<file path="config.mk">
export PLATFORM = ihp-sg13g2
export DESIGN_NAME = q2_lcd_ctrl
export DESIGN_NICKNAME = d
export VERILOG_FILES = /design/src/rtl/q2_lcd_pkg.sv /design/src/rtl/q2_lcd_fifo.sv /design/src/rtl/q2_lcd_ctrl.sv
export SDC_FILE = /design/constraint.sdc
export NUM_CORES = 1
export LEC_CHECK = 0
export ABC_AREA = 1
export BUFFER_PORTS_ARGS = -buffer_cell sg13g2_buf_2
export CORE_MARGIN = 20
export CORE_UTILIZATION = 60
export DETAILED_ROUTE_END_ITERATION = 12
export PLACE_DENSITY = 0.86
export SYNTH_ARGS = -nofsm -noshare
export SYNTH_HDL_FRONTEND = slang
export SYNTH_SLANG_ARGS = --single-unit
</file>
<file path="constraint.sdc">
create_clock -name clk -period 2 [get_ports clk]
set_clock_uncertainty 0.05 [all_clocks]
set_input_delay 0.2 -clock clk [delete_from_list [all_inputs] [get_ports clk]]
set_output_delay 0.2 -clock clk [all_outputs]
set_load 0.005 [all_outputs]
</file>
<file path="src/rtl/q2_lcd_pkg.sv">
// Shared types and constants for the q2 HD44780 character-LCD driver.
package q2_lcd_pkg;

   typedef enum logic [2:0] {
      ST_PWR_WAIT = 3'd0,
      ST_INIT     = 3'd1,
      ST_IDLE     = 3'd2,
      ST_SETUP    = 3'd3,
      ST_PULSE    = 3'd4,
      ST_WAIT     = 3'd5
   } lcd_state_t;

   // HD44780 instruction bytes used by the driver
   localparam logic [7:0] LCD_FUNC_SET = 8'h38;
   localparam logic [7:0] LCD_DISP_ON  = 8'h0C;
   localparam logic [7:0] LCD_CLEAR    = 8'h01;
   localparam logic [7:0] LCD_ENTRY    = 8'h06;
   localparam logic [7:0] LCD_SET_ADDR = 8'h80;

   // Printable character window and the substitute for anything outside it
   localparam logic [7:0] CHAR_MIN     = 8'h20;
   localparam logic [7:0] CHAR_MAX     = 8'h7E;
   localparam logic [7:0] CHAR_REPLACE = 8'h3F;

   localparam int INIT_CMD_COUNT = 4;

   // Power-on init instruction for a given step of the init sequence
   function automatic logic [7:0] init_cmd(input logic [1:0] idx);
      logic [7:0] cmd;
      case (idx)
         2'd0:    cmd = LCD_FUNC_SET;
         2'd1:    cmd = LCD_DISP_ON;
         2'd2:    cmd = LCD_CLEAR;
         default: cmd = LCD_ENTRY;
      endcase
      return cmd;
   endfunction

   // Non-printable characters are shown as '?'
   function automatic logic [7:0] sanitize_char(input logic [7:0] c);
      return ((c >= CHAR_MIN) && (c <= CHAR_MAX)) ? c : CHAR_REPLACE;
   endfunction

   // Largest of four values, used to size the shared timing counter
   function automatic int max4(input int a, input int b, input int c, input int d);
      int m;
      m = a;
      if (b > m) m = b;
      if (c > m) m = c;
      if (d > m) m = d;
      return m;
   endfunction

endpackage

</file>
<file path="src/rtl/q2_lcd_fifo.sv">
// Synchronous FIFO with full/empty flags; a push while full is accepted
// when a pop happens in the same cycle.
module q2_lcd_fifo #(
   parameter int WIDTH = 9,
   parameter int DEPTH = 8
) (
   input  logic             clk,
   input  logic             rst_n,
   input  logic             push,
   input  logic             pop,
   input  logic [WIDTH-1:0] din,
   output logic [WIDTH-1:0] dout,
   output logic             full,
   output logic             empty
);

   localparam int AW = (DEPTH > 1) ? $clog2(DEPTH) : 1;
   localparam int CW = $clog2(DEPTH + 1);

   logic [WIDTH-1:0] mem [DEPTH];
   logic [AW-1:0]    wr_ptr;
   logic [AW-1:0]    rd_ptr;
   logic [CW-1:0]    count;
   logic             do_push;
   logic             do_pop;

   assign do_pop  = pop && !empty;
   assign do_push = push && (!full || do_pop);
   assign full    = (count == CW'(DEPTH));
   assign empty   = (count == '0);
   assign dout    = mem[rd_ptr];

   // Storage array is written on accepted pushes only; no reset needed
   always_ff @(posedge clk) begin
      if (do_push) begin
         mem[wr_ptr] <= din;
      end
   end

   // Pointers wrap naturally because the depth is a power of two
   always_ff @(posedge clk or negedge rst_n) begin
      if (!rst_n) begin
         wr_ptr <= '0;
         rd_ptr <= '0;
         count  <= '0;
      end else begin
         if (do_push) begin
            wr_ptr <= wr_ptr + 1'b1;
         end
         if (do_pop) begin
            rd_ptr <= rd_ptr + 1'b1;
         end
         if (do_push && !do_pop) begin
            count <= count + 1'b1;
         end else if (do_pop && !do_push) begin
            count <= count - 1'b1;
         end
      end
   end

endmodule

</file>
<file path="src/rtl/q2_lcd_ctrl.sv">
// HD44780 8-bit bus driver fed by q2 output-port writes: decodes the
// command/data encoding, buffers entries, runs power-on init and times the
// E strobe plus the post-transfer settle period.
module q2_lcd_ctrl
   import q2_lcd_pkg::*;
#(
   parameter int POWERON_CYCLES    = 750000,
   parameter int E_PULSE_CYCLES    = 12,
   parameter int CMD_WAIT_CYCLES   = 2000,
   parameter int CLEAR_WAIT_CYCLES = 82000,
   parameter int FIFO_DEPTH        = 8
) (
   input  logic        clk,
   input  logic        rst_n,
   input  logic        wr,
   input  logic [11:0] dbus,
   output logic        ready,
   output logic        overflow,
   output logic        lcd_e,
   output logic        lcd_rs,
   output logic        lcd_rw,
   output logic [7:0]  lcd_d
);

   // One down/up counter serves every timed state, so size it for the longest
   localparam int CNT_MAX = max4(POWERON_CYCLES, E_PULSE_CYCLES,
                                 CMD_WAIT_CYCLES, CLEAR_WAIT_CYCLES);
   localparam int CNT_W   = $clog2(CNT_MAX + 1);

   localparam logic [CNT_W-1:0] PWR_LAST   = CNT_W'(POWERON_CYCLES - 1);
   localparam logic [CNT_W-1:0] PULSE_LOAD = CNT_W'(E_PULSE_CYCLES - 1);
   localparam logic [CNT_W-1:0] CMD_LOAD   = CNT_W'(CMD_WAIT_CYCLES - 1);
   localparam logic [CNT_W-1:0] CLEAR_LOAD = CNT_W'(CLEAR_WAIT_CYCLES - 1);
   localparam logic [1:0]       INIT_LAST  = 2'(INIT_CMD_COUNT - 1);

   lcd_state_t       state, state_n;
   logic [CNT_W-1:0] cnt, cnt_n;
   logic [1:0]       init_idx, init_idx_n;
   logic             init_done, init_done_n;
   logic             long_wait, long_wait_n;
   logic             lcd_e_n;
   logic             lcd_rs_n;
   logic [7:0]       lcd_d_n;

   logic             enq_valid;
   logic [8:0]       enq_data;
   logic             fifo_pop;
   logic [8:0]       fifo_dout;
   logic             fifo_full;
   logic             fifo_empty;

   logic             unused_dbus;

   assign unused_dbus = ^dbus[11:9];
   assign lcd_rw      = 1'b0;

   // Translate a port write into a {rs, byte} FIFO entry, or nothing
   always_comb begin
      enq_valid = 1'b0;
      enq_data  = '0;
      if (wr) begin
         if (dbus[8]) begin
            if (dbus[7]) begin
               enq_valid = 1'b1;
               enq_data  = {1'b0, LCD_SET_ADDR | {1'b0, dbus[6:0]}};
            end else if (dbus[0]) begin
               enq_valid = 1'b1;
               enq_data  = {1'b0, LCD_CLEAR};
            end
         end else begin
            enq_valid = 1'b1;
            enq_data  = {1'b1, sanitize_char(dbus[7:0])};
         end
      end
   end

   q2_lcd_fifo #(
      .WIDTH (9),
      .DEPTH (FIFO_DEPTH)
   ) u_fifo (
      .clk   (clk),
      .rst_n (rst_n),
      .push  (enq_valid),
      .pop   (fifo_pop),
      .din   (enq_data),
      .dout  (fifo_dout),
      .full  (fifo_full),
      .empty (fifo_empty)
   );

   // Sequencer: power-on delay, init commands, then FIFO entries through SETUP/PULSE/WAIT
   always_comb begin
      state_n     = state;
      cnt_n       = cnt;
      init_idx_n  = init_idx;
      init_done_n = init_done;
      long_wait_n = long_wait;
      lcd_rs_n    = lcd_rs;
      lcd_d_n     = lcd_d;
      fifo_pop    = 1'b0;
      case (state)
         ST_PWR_WAIT: begin
            if (cnt == PWR_LAST) begin
               state_n = ST_INIT;
               cnt_n   = '0;
            end else begin
               cnt_n = cnt + 1'b1;
            end
         end
         ST_INIT: begin
            lcd_rs_n    = 1'b0;
            lcd_d_n     = init_cmd(init_idx);
            long_wait_n = (init_cmd(init_idx) == LCD_CLEAR);
            state_n     = ST_SETUP;
         end
         ST_IDLE: begin
            if (!fifo_empty) begin
               fifo_pop    = 1'b1;
               lcd_rs_n    = fifo_dout[8];
               lcd_d_n     = fifo_dout[7:0];
               long_wait_n = !fifo_dout[8] && (fifo_dout[7:0] == LCD_CLEAR);
               state_n     = ST_SETUP;
            end
         end
         ST_SETUP: begin
            state_n = ST_PULSE;
            cnt_n   = PULSE_LOAD;
         end
         ST_PULSE: begin
            if (cnt == '0) begin
               state_n = ST_WAIT;
               cnt_n   = long_wait ? CLEAR_LOAD : CMD_LOAD;
            end else begin
               cnt_n = cnt - 1'b1;
            end
         end
         ST_WAIT: begin
            if (cnt == '0) begin
               if (init_done) begin
                  state_n = ST_IDLE;
               end else if (init_idx == INIT_LAST) begin
                  init_done_n = 1'b1;
                  state_n     = ST_IDLE;
               end else begin
                  init_idx_n = init_idx + 1'b1;
                  state_n    = ST_INIT;
               end
            end else begin
               cnt_n = cnt - 1'b1;
            end
         end
         default: begin
            state_n = ST_PWR_WAIT;
            cnt_n   = '0;
         end
      endcase
      lcd_e_n = (state_n == ST_PULSE);
   end

   // State and bus registers; reset drops E at once and restarts power-on
   always_ff @(posedge clk or negedge rst_n) begin
      if (!rst_n) begin
         state     <= ST_PWR_WAIT;
         cnt       <= '0;
         init_idx  <= '0;
         init_done <= 1'b0;
         long_wait <= 1'b0;
         lcd_e     <= 1'b0;
         lcd_rs    <= 1'b0;
         lcd_d     <= '0;
      end else begin
         state     <= state_n;
         cnt       <= cnt_n;
         init_idx  <= init_idx_n;
         init_done <= init_done_n;
         long_wait <= long_wait_n;
         lcd_e     <= lcd_e_n;
         lcd_rs    <= lcd_rs_n;
         lcd_d     <= lcd_d_n;
      end
   end

   // Status flags: ready follows init completion and FIFO space, overflow is sticky
   always_ff @(posedge clk or negedge rst_n) begin
      if (!rst_n) begin
         ready    <= 1'b0;
         overflow <= 1'b0;
      end else begin
         ready <= init_done && !fifo_full;
         if (enq_valid && fifo_full && !fifo_pop) begin
            overflow <= 1'b1;
         end
      end
   end

endmodule
</file>
* After elaboration in Yosys (flattened, before gate mapping)
Memories as Yosys holds them, arrays and structs flattened.
Cells that the tools add are included.
** Storage, ports and cells
- Flip-flop bits (word level) :: 49
- RAM bits :: 72
- Input bits :: 15
- Word-level logic and storage cells :: 105
- Memories kept :: 1
** Memory list
- u_fifo.mem :: words 8, width 9, rd ports 1, clocked after memory_dff 0, wr ports 1, RTL line q2_lcd_fifo.sv:20 : logic [WIDTH-1:0] mem [DEPTH];
** Cells by class
- $add $sub $neg :: 7
- Magnitude comparators :: 2
- Equality and inequality tests :: 15
- Mux-type cells :: 37
- Bitwise operators :: 3
- Reductions and logical operators :: 27
** Operators with widths (count)
- $pmux W20 S5 :: 1
- $mux W20 :: 3
- $mux W8 :: 4
- $add A20 B1 Y20 const B :: 1
- $eq A20 B20 Y1 const B :: 1
- $logic_not A20 Y1 :: 1
- $sub A20 B1 Y20 const B :: 1
- $mux W9 :: 2
- $pmux W3 S6 :: 1
- $pmux W6 S3 :: 1
- $mux W17 :: 1
- $eq A8 B1 Y1 const B :: 2
- $pmux W8 S2 :: 1
- $mux W1 :: 13
- $mux W3 :: 4
- $eq A3 B3 Y1 const B :: 3
- $logic_and A1 B1 Y1 :: 9
- $ge A8 B6 Y1 const B :: 1
- $le A8 B7 Y1 const B :: 1
- $mux W4 :: 2
- $add A3 B1 Y3 const B :: 2
- $eq A3 B2 Y1 const B :: 2
- $logic_not A1 Y1 :: 6
- $reduce_and A2 Y1 :: 3
- other kinds (18) :: 25

* Longest topological paths before layout
Gate-level depths: netlist (run 1).
- Depth in word-level cells :: 10
- Mapped depth :: 15

* By module
A second synthesis (run 1) with hierarchy kept.
** Unflattened totals
- Cells, all modules :: 793
- Area, all modules :: 11758.6 um2
** By module, submodules not included
- q2_lcd_fifo :: instances 1, cells each 421, area each 7019.6 um2, sequential area each 4017.1 um2
- q2_lcd_ctrl :: instances 1, cells each 372, area each 4738.9 um2, sequential area each 1910.6 um2

* Worst setup path before layout (run 1)
Ideal clock, no wire load.
- Kind :: register -> register
- Start :: register cnt[0]
- End :: register cnt[11]
- Arrival time :: 1.524 ns
- Data required time :: 1.823 ns
- Slack :: 0.299 ns
- Stages on the path, launching flop included :: 15
- Buffers on the path :: 3
- Cells stage by stage :: dfrbpq_1 > nor2_2 > nand4_1 > nor3_2 > nand4_1 > buf_4 > nor3_2 > nand4_1 > nor2_2 > inv_2 > nand2_2 > buf_8 > buf_8 > nor2b_2 > a22oi_1
** Between the ends
- Word-level cells in the longest chain between the ends :: 3
- Elaborated cells between the ends (all ways) :: 10
- Those cells by class :: add/sub (2); eq/ne (2); mux (4); reduce/logical (2)
** RTL lines
- start, declared :: RTL line q2_lcd_ctrl.sv:37 : logic [CNT_W-1:0] cnt, cnt_n;
- start signal, assigned :: RTL line q2_lcd_ctrl.sv:173 : cnt <= cnt_n;
- $add A20 B1 Y20, or another cell as far along :: RTL line q2_lcd_ctrl.sv:107 : cnt_n = cnt + 1'b1;
- $mux W20, or another cell as far along :: RTL line q2_lcd_ctrl.sv:103 : if (cnt == PWR_LAST) begin
- $pmux W20 S5 or $reduce_and A2 Y1 (tied branches)
Several ways; a longest one is shown, not always the timed one. The select of a mux whose other input is x is not followed.
A chain may end at the register's enable or synchronous reset.

* Final worst setup path (run 1)
- Start :: register cnt[0]
- End :: register cnt[3]
The elaborated chain is that of the path after synthesis.

==> reports/qor.yml, run 1 <==
syn_inst: 761
syn-mean-instance-area_um2: 15.5
startpoint: "cnt[0]"
cp_data_arrival_time_ns: 2.33
wl_mm: 23.6
synth.cell_area_mm2: 0.0118
first_iter_violations: 333
reg2reg_slack_ns: -0.14
ys.flop_type: "dfrbpq_1"
cp-end-kind: "flop"
p_total_mw: 8.94
coreArea_mm2: 0.0190
track_usage: 0.0952
vias: 5999
use_metal2: 0.250
grt_max_degree: 17
path_cells: "nor2_2 -> nand3_1 -> buf_1 -> buf_1 -> buf_1 -> buf_1 -> buf_1 -> buf_1 -> buf_1 -> buf_1 -> buf_1 -> buf_1 -> buf_1 -> buf_1 -> buf_1 -> buf_1 -> buf_1 -> nand2b_1 -> nand2_1 -> nand3_1 -> nand2_1 -> o21ai_1"
power.density_mw_per_mm2: 624
num_antenna_cells: 0
busiest_layer: "Metal2"
max_freq_mhz: 467
finalHoldViolCount: 0
path_max_fanout: 4
crit_type: "flop to flop"
row_count: 36
drcViolationCount: 0
htreeDepth: 5
crit_end: "cnt[3]"
comb_power_share: 0.125
grt_pass1_vias: 5837
status: "finished, violations left"
start_kind: "flop"
ir_drop_mv: 8.50
drv_fanout: 1
firstDrtPassIters: 4
violations: "max-fanout violations, negative setup slack"
fin_cells: 954
setup_ws_ns: -0.143
required_ns: 2.18
clock_latency_ns: 0.36
cts_root_buf: "buf_8"
die_w_um: 180
setup_viol: 1
slowest_stage: "dfrbpq_1"
final_nets: 964
dp.final_hpwl_mm: 16.4
yosysSeqAreaShare: 0.504
grt_pass1_wl_mm: 36.7
max_stage_delay_ns: 0.21
initial_core_util: 0.619
dp.cells: 875
placed_area_mm2: 0.0126
cts_buffers: 49
routedWlPerCell_um: 24.7
cpMostUsedCell: "buf_1"
yosysWarnings: 1
relSlewSlack: 0.766
grt_overflow: 0
min_path_type: "input port to flop"
grtUsagemetal4: 0.00674
clock_sinks: 121
period_share: 1.07
clkPwrFrac: 0.370
yosysTopAreaCell: "dfrbpq_1"
vias_per_cell: 6.29
synthTopCellsByArea: "dfrbpq_1, mux2_1, nand2_1"
design_area_mm2: 0.0143
leakage_nw: 412
final.setup.tns_ns: -0.143
synth_top_area_frac: 0.504
final_util: 0.754
dieArea_mm2: 0.0324
clkTransAtPathRegs_ns: 0.02
timing.final.crit_period_ns: 2.14
syn_to_final_growth_pct: 21.8
synth_seq_cells: 121
num_io_pins: 28
metal3_usage: 0.138
timing.rr.end: "cnt[3]"
power_frac_seq: 0.505
cts_buffer_depth: 3
r2r-start: "cnt[0]"
p_sw_mw: 1.75
antenna_found_initial: 0
gp_congestion: 0.490
port_buffers: 23
worst_slew_pin_slew_ns: 0.587
drv_slew: 0
cell_internal_pwr_mw: 7.18
die_y_um: 180
switching_share: 0.196
r2r_cells: 22
antenna_left: 0
netlist-cell-type-count: 30
cts_tree: "built"
tap_cells: 0
maxCapViolCount: 0
drive_gt1_frac: 0.108
cell usage after synthesis (15+ instances only):
cell / number
a22oi_1: 15
nand2_1: 117
xnor2_1: 17
o21ai_1: 73
nor3_1: 18
dfrbpq_1: 121
a21oi_1: 57
nand3_1: 41
nor2_1: 59
mux2_1: 50
inv_1: 90
buf_1: 33
sequential cells by signal, summed over array words and instances (netlist names), 2 cells and up:
name and flops:
cnt 20, u_fifo.count 4, state 3, u_fifo.wr_ptr 3
lcd_d 8, u_fifo.rd_ptr 3, u_fifo.mem 72, init_idx 2
power by group through the flow:
stage	combinational (mW)	clock [mW]	sequential [mW]
after floorplan	0.845	0	4.43
after global placement	1.02	0	4.50
after detailed placement	1.07	0	4.53
after CTS	1.10	3.31	4.51
after global routing	1.23	3.43	4.56
final	1.12	3.30	4.52
layer usage:
| layer | wire [um] | up-vias |
|---|---|---|
| Metal4 | 2160 | 6 |
| Metal3 | 9480 | 355 |
| Metal2 | 11900 | 2714 |
| Metal1 | - | 2924 |
| Metal5 | 63 | - |
worst min path at each step:
stage                         start  cells past startpoint  slack (ns)          endpoint
after floorplan           init_done                      2        0.21             ready
after global placement     overflow                      1        0.23          overflow
after detailed placement   overflow                      1        0.23          overflow
after CTS                   dbus[8]                      4       0.009  u_fifo.mem[1][8]
after global routing        dbus[8]                      4        0.04  u_fifo.mem[1][8]
final                       dbus[8]                      4        0.04  u_fifo.mem[1][8]
cells in the final DEF (no fill, tap or decap), types with 11 or more instances in the layout:
cell type and count:
a22oi_1 15, nand3_1 41, mux2_1 50, buf_16 16, xnor2_1 17, buf_1 70, tiehi 72, inv_1 96
buf_8 33, dfrbpq_1 121, nor2_1 58, nand2_1 117, o21ai_1 73, nor3_1 18, nand4_1 11, nand2b_1 12
buf_2 32, a21oi_1 57
final cells by class:
cell class                      instances  area, um2
Sequential cell                       121       5930
Clock inverter                          7       38.1
Timing Repair Buffer                  106        858
Multi-Input combinational cell        505       4960
Fill cell                             735       4680
Inverter                               93        513
Clock buffer                           49       1500
Tie cell                               73        530
stage by stage:
step | worst slack (ns) | hold WS [ns]
3_5_place_dp | 0.128 | 0.230
3_3_place_gp | 0.206 | 0.227
2_1_floorplan | 0.299 | 0.209
5_1_grt | -0.264 | 0.0420
4_1_cts | 0.0923 | 0.00939
6_report | -0.143 | 0.0360
worst max-delay path, delay by kind of cell (launching register included):
| family | cells | cell delay, ns |
|---|---|---|
| compound gates | 1 | 0.04 |
| buf+inv | 15 | 1.20 |
| flops | 1 | 0.21 |
| simple gates | 6 | 0.51 |
cells by family (layout without fill, tap and decap cells):
| family | after synthesis | in the layout | synth area share |
|---|---|---|---|
| AOI/OAI and AO/OA | 150 | 150 | 0.120 |
| xor gates and xnor gates | 17 | 17 | 0.0210 |
| buffers and inverters | 133 | 255 | 0.0736 |
| muxes | 50 | 50 | 0.0771 |
| and+or+nand+nor | 288 | 288 | 0.203 |
| other | 2 | 73 | 0.00123 |
| DFF | 121 | 121 | 0.504 |
timing repair:
item	in CTS	in global routing
gates resized for setup	0	3
endpoints found under the hold margin	3	0
setup buffers	0	22
hold buffers	1	0
endpoints found under the setup margin	0	20
(Power assumes the default switching activity.)
==> run 2, diff against run 1 <==
--- a/config.mk
+++ b/config.mk
@@ -11,6 +11,7 @@
 export CORE_UTILIZATION = 60
 export DETAILED_ROUTE_END_ITERATION = 12
 export PLACE_DENSITY = 0.86
+export RECOVER_POWER = 50
 export SYNTH_ARGS = -nofsm -noshare
 export SYNTH_HDL_FRONTEND = slang
 export SYNTH_SLANG_ARGS = --single-unit
==> run 2 against run 1 <==
The flow still finishes with violations (max-fanout violations, negative setup slack). Clock power about the same. Via count grew 0.10%. Critical path depth is the same. Global-route usage did not move. Highest routed layer unchanged. Critical path type unchanged. Register-to-register slack barely moved. Count of clock-buffer cells in the layout stayed put. Routed wire length rose by 0.40%. Final area fell by 0.18%.
==> reports/qor.yml, run 2 (synthesis results as in run 1) <==
drcViolationCount: 0  # unchanged
syn_to_final_growth_pct: 21.6
initial_core_util: 0.619  # unchanged
gp_congestion: 0.490  # unchanged
antenna_left: 0  # unchanged
timing.final.crit_period_ns: 2.14  # +0.00182 ns
dp.final_hpwl_mm: 16.4  # unchanged
reg.largest.list: "u_fifo.mem: 72 flops, cnt: 20 flops, lcd_d: 8 flops"
die_y_um: 180  # unchanged
setup_ws_ns: -0.145  # -0.00182 ns
clock_sinks: 121  # unchanged
port_buffers: 23  # unchanged
top_register: "u_fifo.mem"
nFillCells: 743  # +1.1%
status: "finished, violations left"
die_w_um: 180  # unchanged
period_share: 1.07  # about the same
drv_slew: 0  # unchanged
drive_gt1_frac: 0.0933  # -0.0147
htreeDepth: 5  # unchanged
cts_buffer_depth: 3  # unchanged
maxCapViolCount: 0  # unchanged
seq_area_mm2: 0.00593  # unchanged
relSlewSlack: 0.774  # +0.00794
num_io_pins: 28  # unchanged
vias_per_cell: 6.29  # +0.10%
slowest_stage: "dfrbpq_1"
cts_root_buf: "buf_8"
first_iter_violations: 348  # +4.5%
max_stage_delay_ns: 0.21  # about the same
leakage_nw: 412  # about the same
wl_mm: 23.7  # +0.40%
layout_commonest_cell: "dfrbpq_1"
power.density_mw_per_mm2: 625  # +0.21%
grt_max_degree: 17  # unchanged
antenna_found_initial: 0  # unchanged
worst_slew_pin_slew_ns: 0.567  # -0.0199 ns
required_ns: 2.18  # about the same
violations: "max-fanout violations, negative setup slack"
dieArea_mm2: 0.0324  # unchanged
tap_cells: 0  # unchanged
finalHoldViolCount: 0  # unchanged
clkTransAtPathRegs_ns: 0.02  # about the same
drv_fanout: 1  # unchanged
routedWlPerCell_um: 24.8  # +0.40%
row_count: 36  # unchanged
largest_reg_flops: 72  # unchanged
cp-end-kind: "flop"
num_antenna_cells: 0  # unchanged
grt_pass1_wl_mm: 36.7  # unchanged
vias: 6005  # +0.10%
setup_viol: 1  # unchanged
path_cells: "nor2_2 -> nand3_1 -> buf_1 -> buf_1 -> buf_1 -> buf_1 -> buf_1 -> buf_1 -> buf_1 -> buf_1 -> buf_1 -> buf_1 -> buf_1 -> buf_1 -> buf_1 -> buf_1 -> buf_1 -> nand2b_1 -> nand2_1 -> nand3_1 -> nand2_1 -> o21ai_1"
grt_overflow: 0  # unchanged
final_cell_mix: "dfrbpq_1, nand2_1, inv_1"
placed_area_mm2: 0.0126  # unchanged
grt_pass1_vias: 5837  # unchanged
max_freq_mhz: 466  # about the same
multiInputGateArea_mm2: 0.00496  # unchanged
track_usage: 0.0952  # unchanged
min_path_type: "input port to flop"
cpMostUsedCell: "buf_1"
start_kind: "flop"
final_util: 0.753  # -0.00134
ir_drop_mv: 8.56  # +0.70%
cp_data_arrival_time_ns: 2.33  # about the same
clock_latency_ns: 0.36  # about the same
cts_tree: "built"
final_nets: 964  # unchanged
path_max_fanout: 4  # unchanged
cts_buffers: 49  # unchanged
crit_type: "flop to flop"
coreArea_mm2: 0.0190  # unchanged
firstDrtPassIters: 4  # unchanged
design_area_mm2: 0.0143  # -0.18%
## run 2: cell count changes in the layout (fill, tap and decap cells not counted)
cell | previous run | this run
buf_2 | 32 | 18
buf_1 | 70 | 84
## run 2: worst paths after layout
kind,from,end,slack [ns],cells after the start
worst min register to register,overflow,overflow,0.24,1
worst max-delay path,cnt[0],cnt[3],-0.14,22
worst min-delay path,dbus[8],u_fifo.mem[1][8],0.04,4
min in group asynchronous,rst_n,u_fifo.count[2],0.42,2
max in group asynchronous,rst_n,cnt[1],0.76,5
worst max register to register,cnt[0],cnt[3],-0.14,22
## run 2: report_power, final
group          internal (mW)  switching (mW)
registers               4.26           0.251
logic                  0.538           0.578
clock network           2.38           0.931
total                   7.18            1.76
## run 2: metrics by stage
step	cells	TNS, ns	hold WS, ns	setup WS (ns)	total power, mW
2_1_floorplan	832	0	0.209	0.299	5.28
3_3_place_gp	875	0	0.227	0.206	5.52
3_5_place_dp	875	0	0.230	0.128	5.61
4_1_cts	932	0	0.00939	0.0923	8.93
5_1_grt	954	-1.03	0.0420	-0.264	9.21
6_report	954	-0.145	0.0361	-0.145	8.94
## run 2: timing repair
item                                    in CTS  in global routing
setup buffers                                0                 22
gates resized for setup                      0                  3
endpoints found under the setup margin       0                 20
hold buffers                                 1                  0
hold endpoints to repair                     3                  0
## run 2: cell type report
| type | count | area share |
|---|---|---|
| repair buffers | 106 | 0.0582 |
| clock buffers | 49 | 0.105 |
| flip-flops and latches | 121 | 0.414 |
| multi-input cells | 505 | 0.347 |
| tie cells | 73 | 0.0370 |
| inverters | 93 | 0.0359 |
| clock inverters | 7 | 0.00266 |
## run 2: worst max-delay path, delay by kind of cell (launching register included)
kind | cells | cell delay (ns)
buffers and inverters | 15 | 1.19
DFF | 1 | 0.21
AOI/OAI and AO/OA | 1 | 0.04
and+or+nand+nor | 6 | 0.53
## run 2: layer usage
metal	global-route usage	routed length, um
Metal2	0.250	12100
Metal3	0.138	9560
Metal4	0.00674	1960
Metal5	0	36
==> run 3, diff against run 2 <==
--- a/config.mk
+++ b/config.mk
@@ -10,8 +10,9 @@
 export CORE_MARGIN = 20
 export CORE_UTILIZATION = 60
 export DETAILED_ROUTE_END_ITERATION = 12
-export PLACE_DENSITY = 0.86
+export PLACE_DENSITY = 0.85
 export RECOVER_POWER = 50
+export SETUP_SLACK_MARGIN = 0.2
 export SYNTH_ARGS = -nofsm -noshare
 export SYNTH_HDL_FRONTEND = slang
 export SYNTH_SLANG_ARGS = --single-unit
==> run 3 against run 2 <==
The flow finishes with violations (max-fanout violations). Global-route usage grew 0.15 points. Fmax grew 10%. Sequential share of layout area fell by 0.64 points. Highest routed layer unchanged. Count of clock-buffer cells in the layout stayed put. Via count up 7.1%. Setup slack better by 0.20 ns. Utilization is 1.3 points higher. Final area up 1.7%. Total power is 0.91% higher. Sequential cell count is the same.
==> reports/qor.yml, run 3 (synthesis results as in run 1) <==
path_cells: "nor2_2 -> nand3_1 -> nor3_2 -> nand3_1 -> nor3_1 -> nand3_1 -> nor3_2 -> buf_1 -> xnor2_1 -> nand2_1 -> nand2_1 -> nand2_1 -> nand2_1"
antenna_found_initial: 0  # unchanged
vias: 6429  # +7.1%
timing.final.crit_period_ns: 1.95  # -0.196 ns
drv_fanout: 1  # unchanged
required_ns: 2.19  # about the same
htreeDepth: 5  # unchanged
leakage_nw: 403  # -2.2%
start_kind: "flop"
final_util: 0.765  # +0.0129
vias_per_cell: 6.63  # +5.4%
hold-path-endpoint: "u_fifo.mem[5][8]"
hold-path-cell-count: 4  # unchanged
die_y_um: 180  # unchanged
first_iter_violations: 619  # +78%
period_share: 0.974  # -0.0981
drt-metal2-wl_mm: 13.0  # +7.0%
wl_mm: 27.2  # +15%
final_cell_mix: "dfrbpq_1, nand2_1, buf_1"
gp_congestion: 0.493  # +0.63%
ir_drop_mv: 12.1  # +42%
metal4_length_mm: 3.37  # +72%
cts_tree: "built"
cts_root_buf: "buf_8"
initial_core_util: 0.619  # unchanged
route.metal3.wl_mm: 10.6  # +11%
max_freq_mhz: 513  # +10%
dieArea_mm2: 0.0324  # unchanged
largest_reg_flops: 72  # unchanged
multiInputGateArea_mm2: 0.00504  # +1.6%
hold_buffers: 0  # -1
cts_buffer_depth: 3  # unchanged
path_max_fanout: 5  # +1
grt_max_degree: 17  # unchanged
routedWlPerCell_um: 28.0  # +13%
grt_pass1_wl_mm: 37.3  # +1.8%
num_antenna_cells: 0  # unchanged
drv_slew: 0  # unchanged
layout_commonest_cell: "dfrbpq_1"
status: "finished, violations left"
final.setup.tns_ns: 0  # +0.145 ns
antenna_left: 0  # unchanged
firstDrtPassIters: 5  # +1
relSlewSlack: 0.754  # -0.0202
coreArea_mm2: 0.0190  # unchanged
drcViolationCount: 0  # unchanged
worst_slew_pin_slew_ns: 0.618  # +0.0507 ns
drive_gt1_frac: 0.120  # +0.0264
syn_to_final_growth_pct: 23.7
finalHoldViolCount: 0  # unchanged
clkTransAtPathRegs_ns: 0.02  # about the same
power.density_mw_per_mm2: 620  # -0.79%
top_register: "u_fifo.mem"
timing.rr.end: "cnt[16]"
final_nets: 979  # +1.6%
dp.final_hpwl_mm: 16.3  # -0.88%
violations: "max-fanout violations"
fin_cells: 969  # +1.6%
design_area_mm2: 0.0145  # +1.7%
maxCapViolCount: 0  # unchanged
num_io_pins: 28  # unchanged
reg.largest.list: "u_fifo.mem: 72 flops, cnt: 20 flops, lcd_d: 8 flops"
slowest_stage: "nand3_1"
reg2reg_slack_ns: 0.05  # +0.20 ns
dp.cells: 874  # -0.11%
rsz0062_at_grt: "true"
setup_viol: 0  # -1
min_path_type: "input port to flop"
min_from: "dbus[8]"
grt_pass1_vias: 5779  # -0.99%
placed_area_mm2: 0.0126  # about the same
clock_sinks: 121  # unchanged
max_stage_delay_ns: 0.23  # +0.02 ns
cp_data_arrival_time_ns: 2.14  # -0.19 ns
clock_latency_ns: 0.36  # about the same
cts_buffers: 49  # unchanged
cpMostUsedCell: "nand2_1"
crit_type: "flop to flop"
port_buffers: 23  # unchanged
r2r_cells: 13  # -41%
timing.critical_path.buf_inv: 1  # -14
tap_cells: 0  # unchanged
nFillCells: 707  # -4.8%
seq_area_mm2: 0.00594  # +0.15%
grt_overflow: 0  # unchanged
cp-end-kind: "flop"
r2r-start: "cnt[0]"
die_w_um: 180  # unchanged
critPathTopFamily: "simple AND/OR/NAND/NOR gates"
track_usage: 0.0967  # +0.00147
row_count: 36  # unchanged
[run 3: cell types whose count changed in the layout (fill, tap and decap cells not counted), sizes merged]
cell,previous run,this run
dlygate4sd3,1,0
buf,154,170
[run 3: how the worst max path moves through the flow]
stage               startpoint  endpoint  slack, ns  cells past startpoint
global route            cnt[0]   cnt[16]      -0.11                     13
CTS                     cnt[4]   cnt[13]       0.20                     13
finish                  cnt[0]   cnt[16]       0.05                     13
floorplan               cnt[0]   cnt[11]       0.30                     14
detailed placement      cnt[0]   cnt[19]       0.12                     12
global placement        cnt[0]   cnt[19]       0.18                     12
[run 3: where the power goes]
group	internal (mW)	switching [mW]
registers	4.27	0.267
logic	0.549	0.606
clock network	2.38	0.955
total	7.19	1.83
[run 3: metal layers]
metal | track usage | vias up | part of all wire
Metal4 | 0.00468 | 14 | 0.12
Metal1 | - | 2952 | -
Metal5 | 0 | - | 0.0054
Metal2 | 0.247 | 2931 | 0.48
Metal3 | 0.147 | 532 | 0.39
[run 3: worst register-to-register path, stage by stage (launching register included)]
cell,delay [ns]
dfrbpq_2,0.19
nor2_2,0.09
nand3_1,0.14
nor3_2,0.12
nand3_1,0.13
nor3_1,0.14
nand3_1,0.23
nor3_2,0.16
buf_1,0.17
xnor2_1,0.13
nand2_1,0.11
nand2_1,0.07
nand2_1,0.06
nand2_1,0.04
[run 3: repair_timing]
action / 4_1_cts / 5_1_grt
pin swaps: 6 / 23
setup endpoints to repair: 21 / 64
gates resized for setup: 1 / 39
setup buffers: 9 / 30
[run 3: through the flow]
stage          total power, mW  setup WS, ns  hold slack (ns)
6_report                  9.02        0.0516           0.0495
5_1_grt                   9.29        -0.106           0.0534
4_1_cts                   8.93         0.204          0.00362
3_5_place_dp              5.60         0.124            0.237
3_3_place_gp              5.51         0.182            0.224
2_1_floorplan             5.28         0.299            0.209
[run 3: area by class of cell]
type                       count  area share
clock inverter                 7     0.00262
clock buffer                  49       0.103
multi-input combinational    505       0.346
inverter                      93      0.0357
timing repair buffer         121      0.0676
sequential                   121       0.408
tie                           73      0.0364
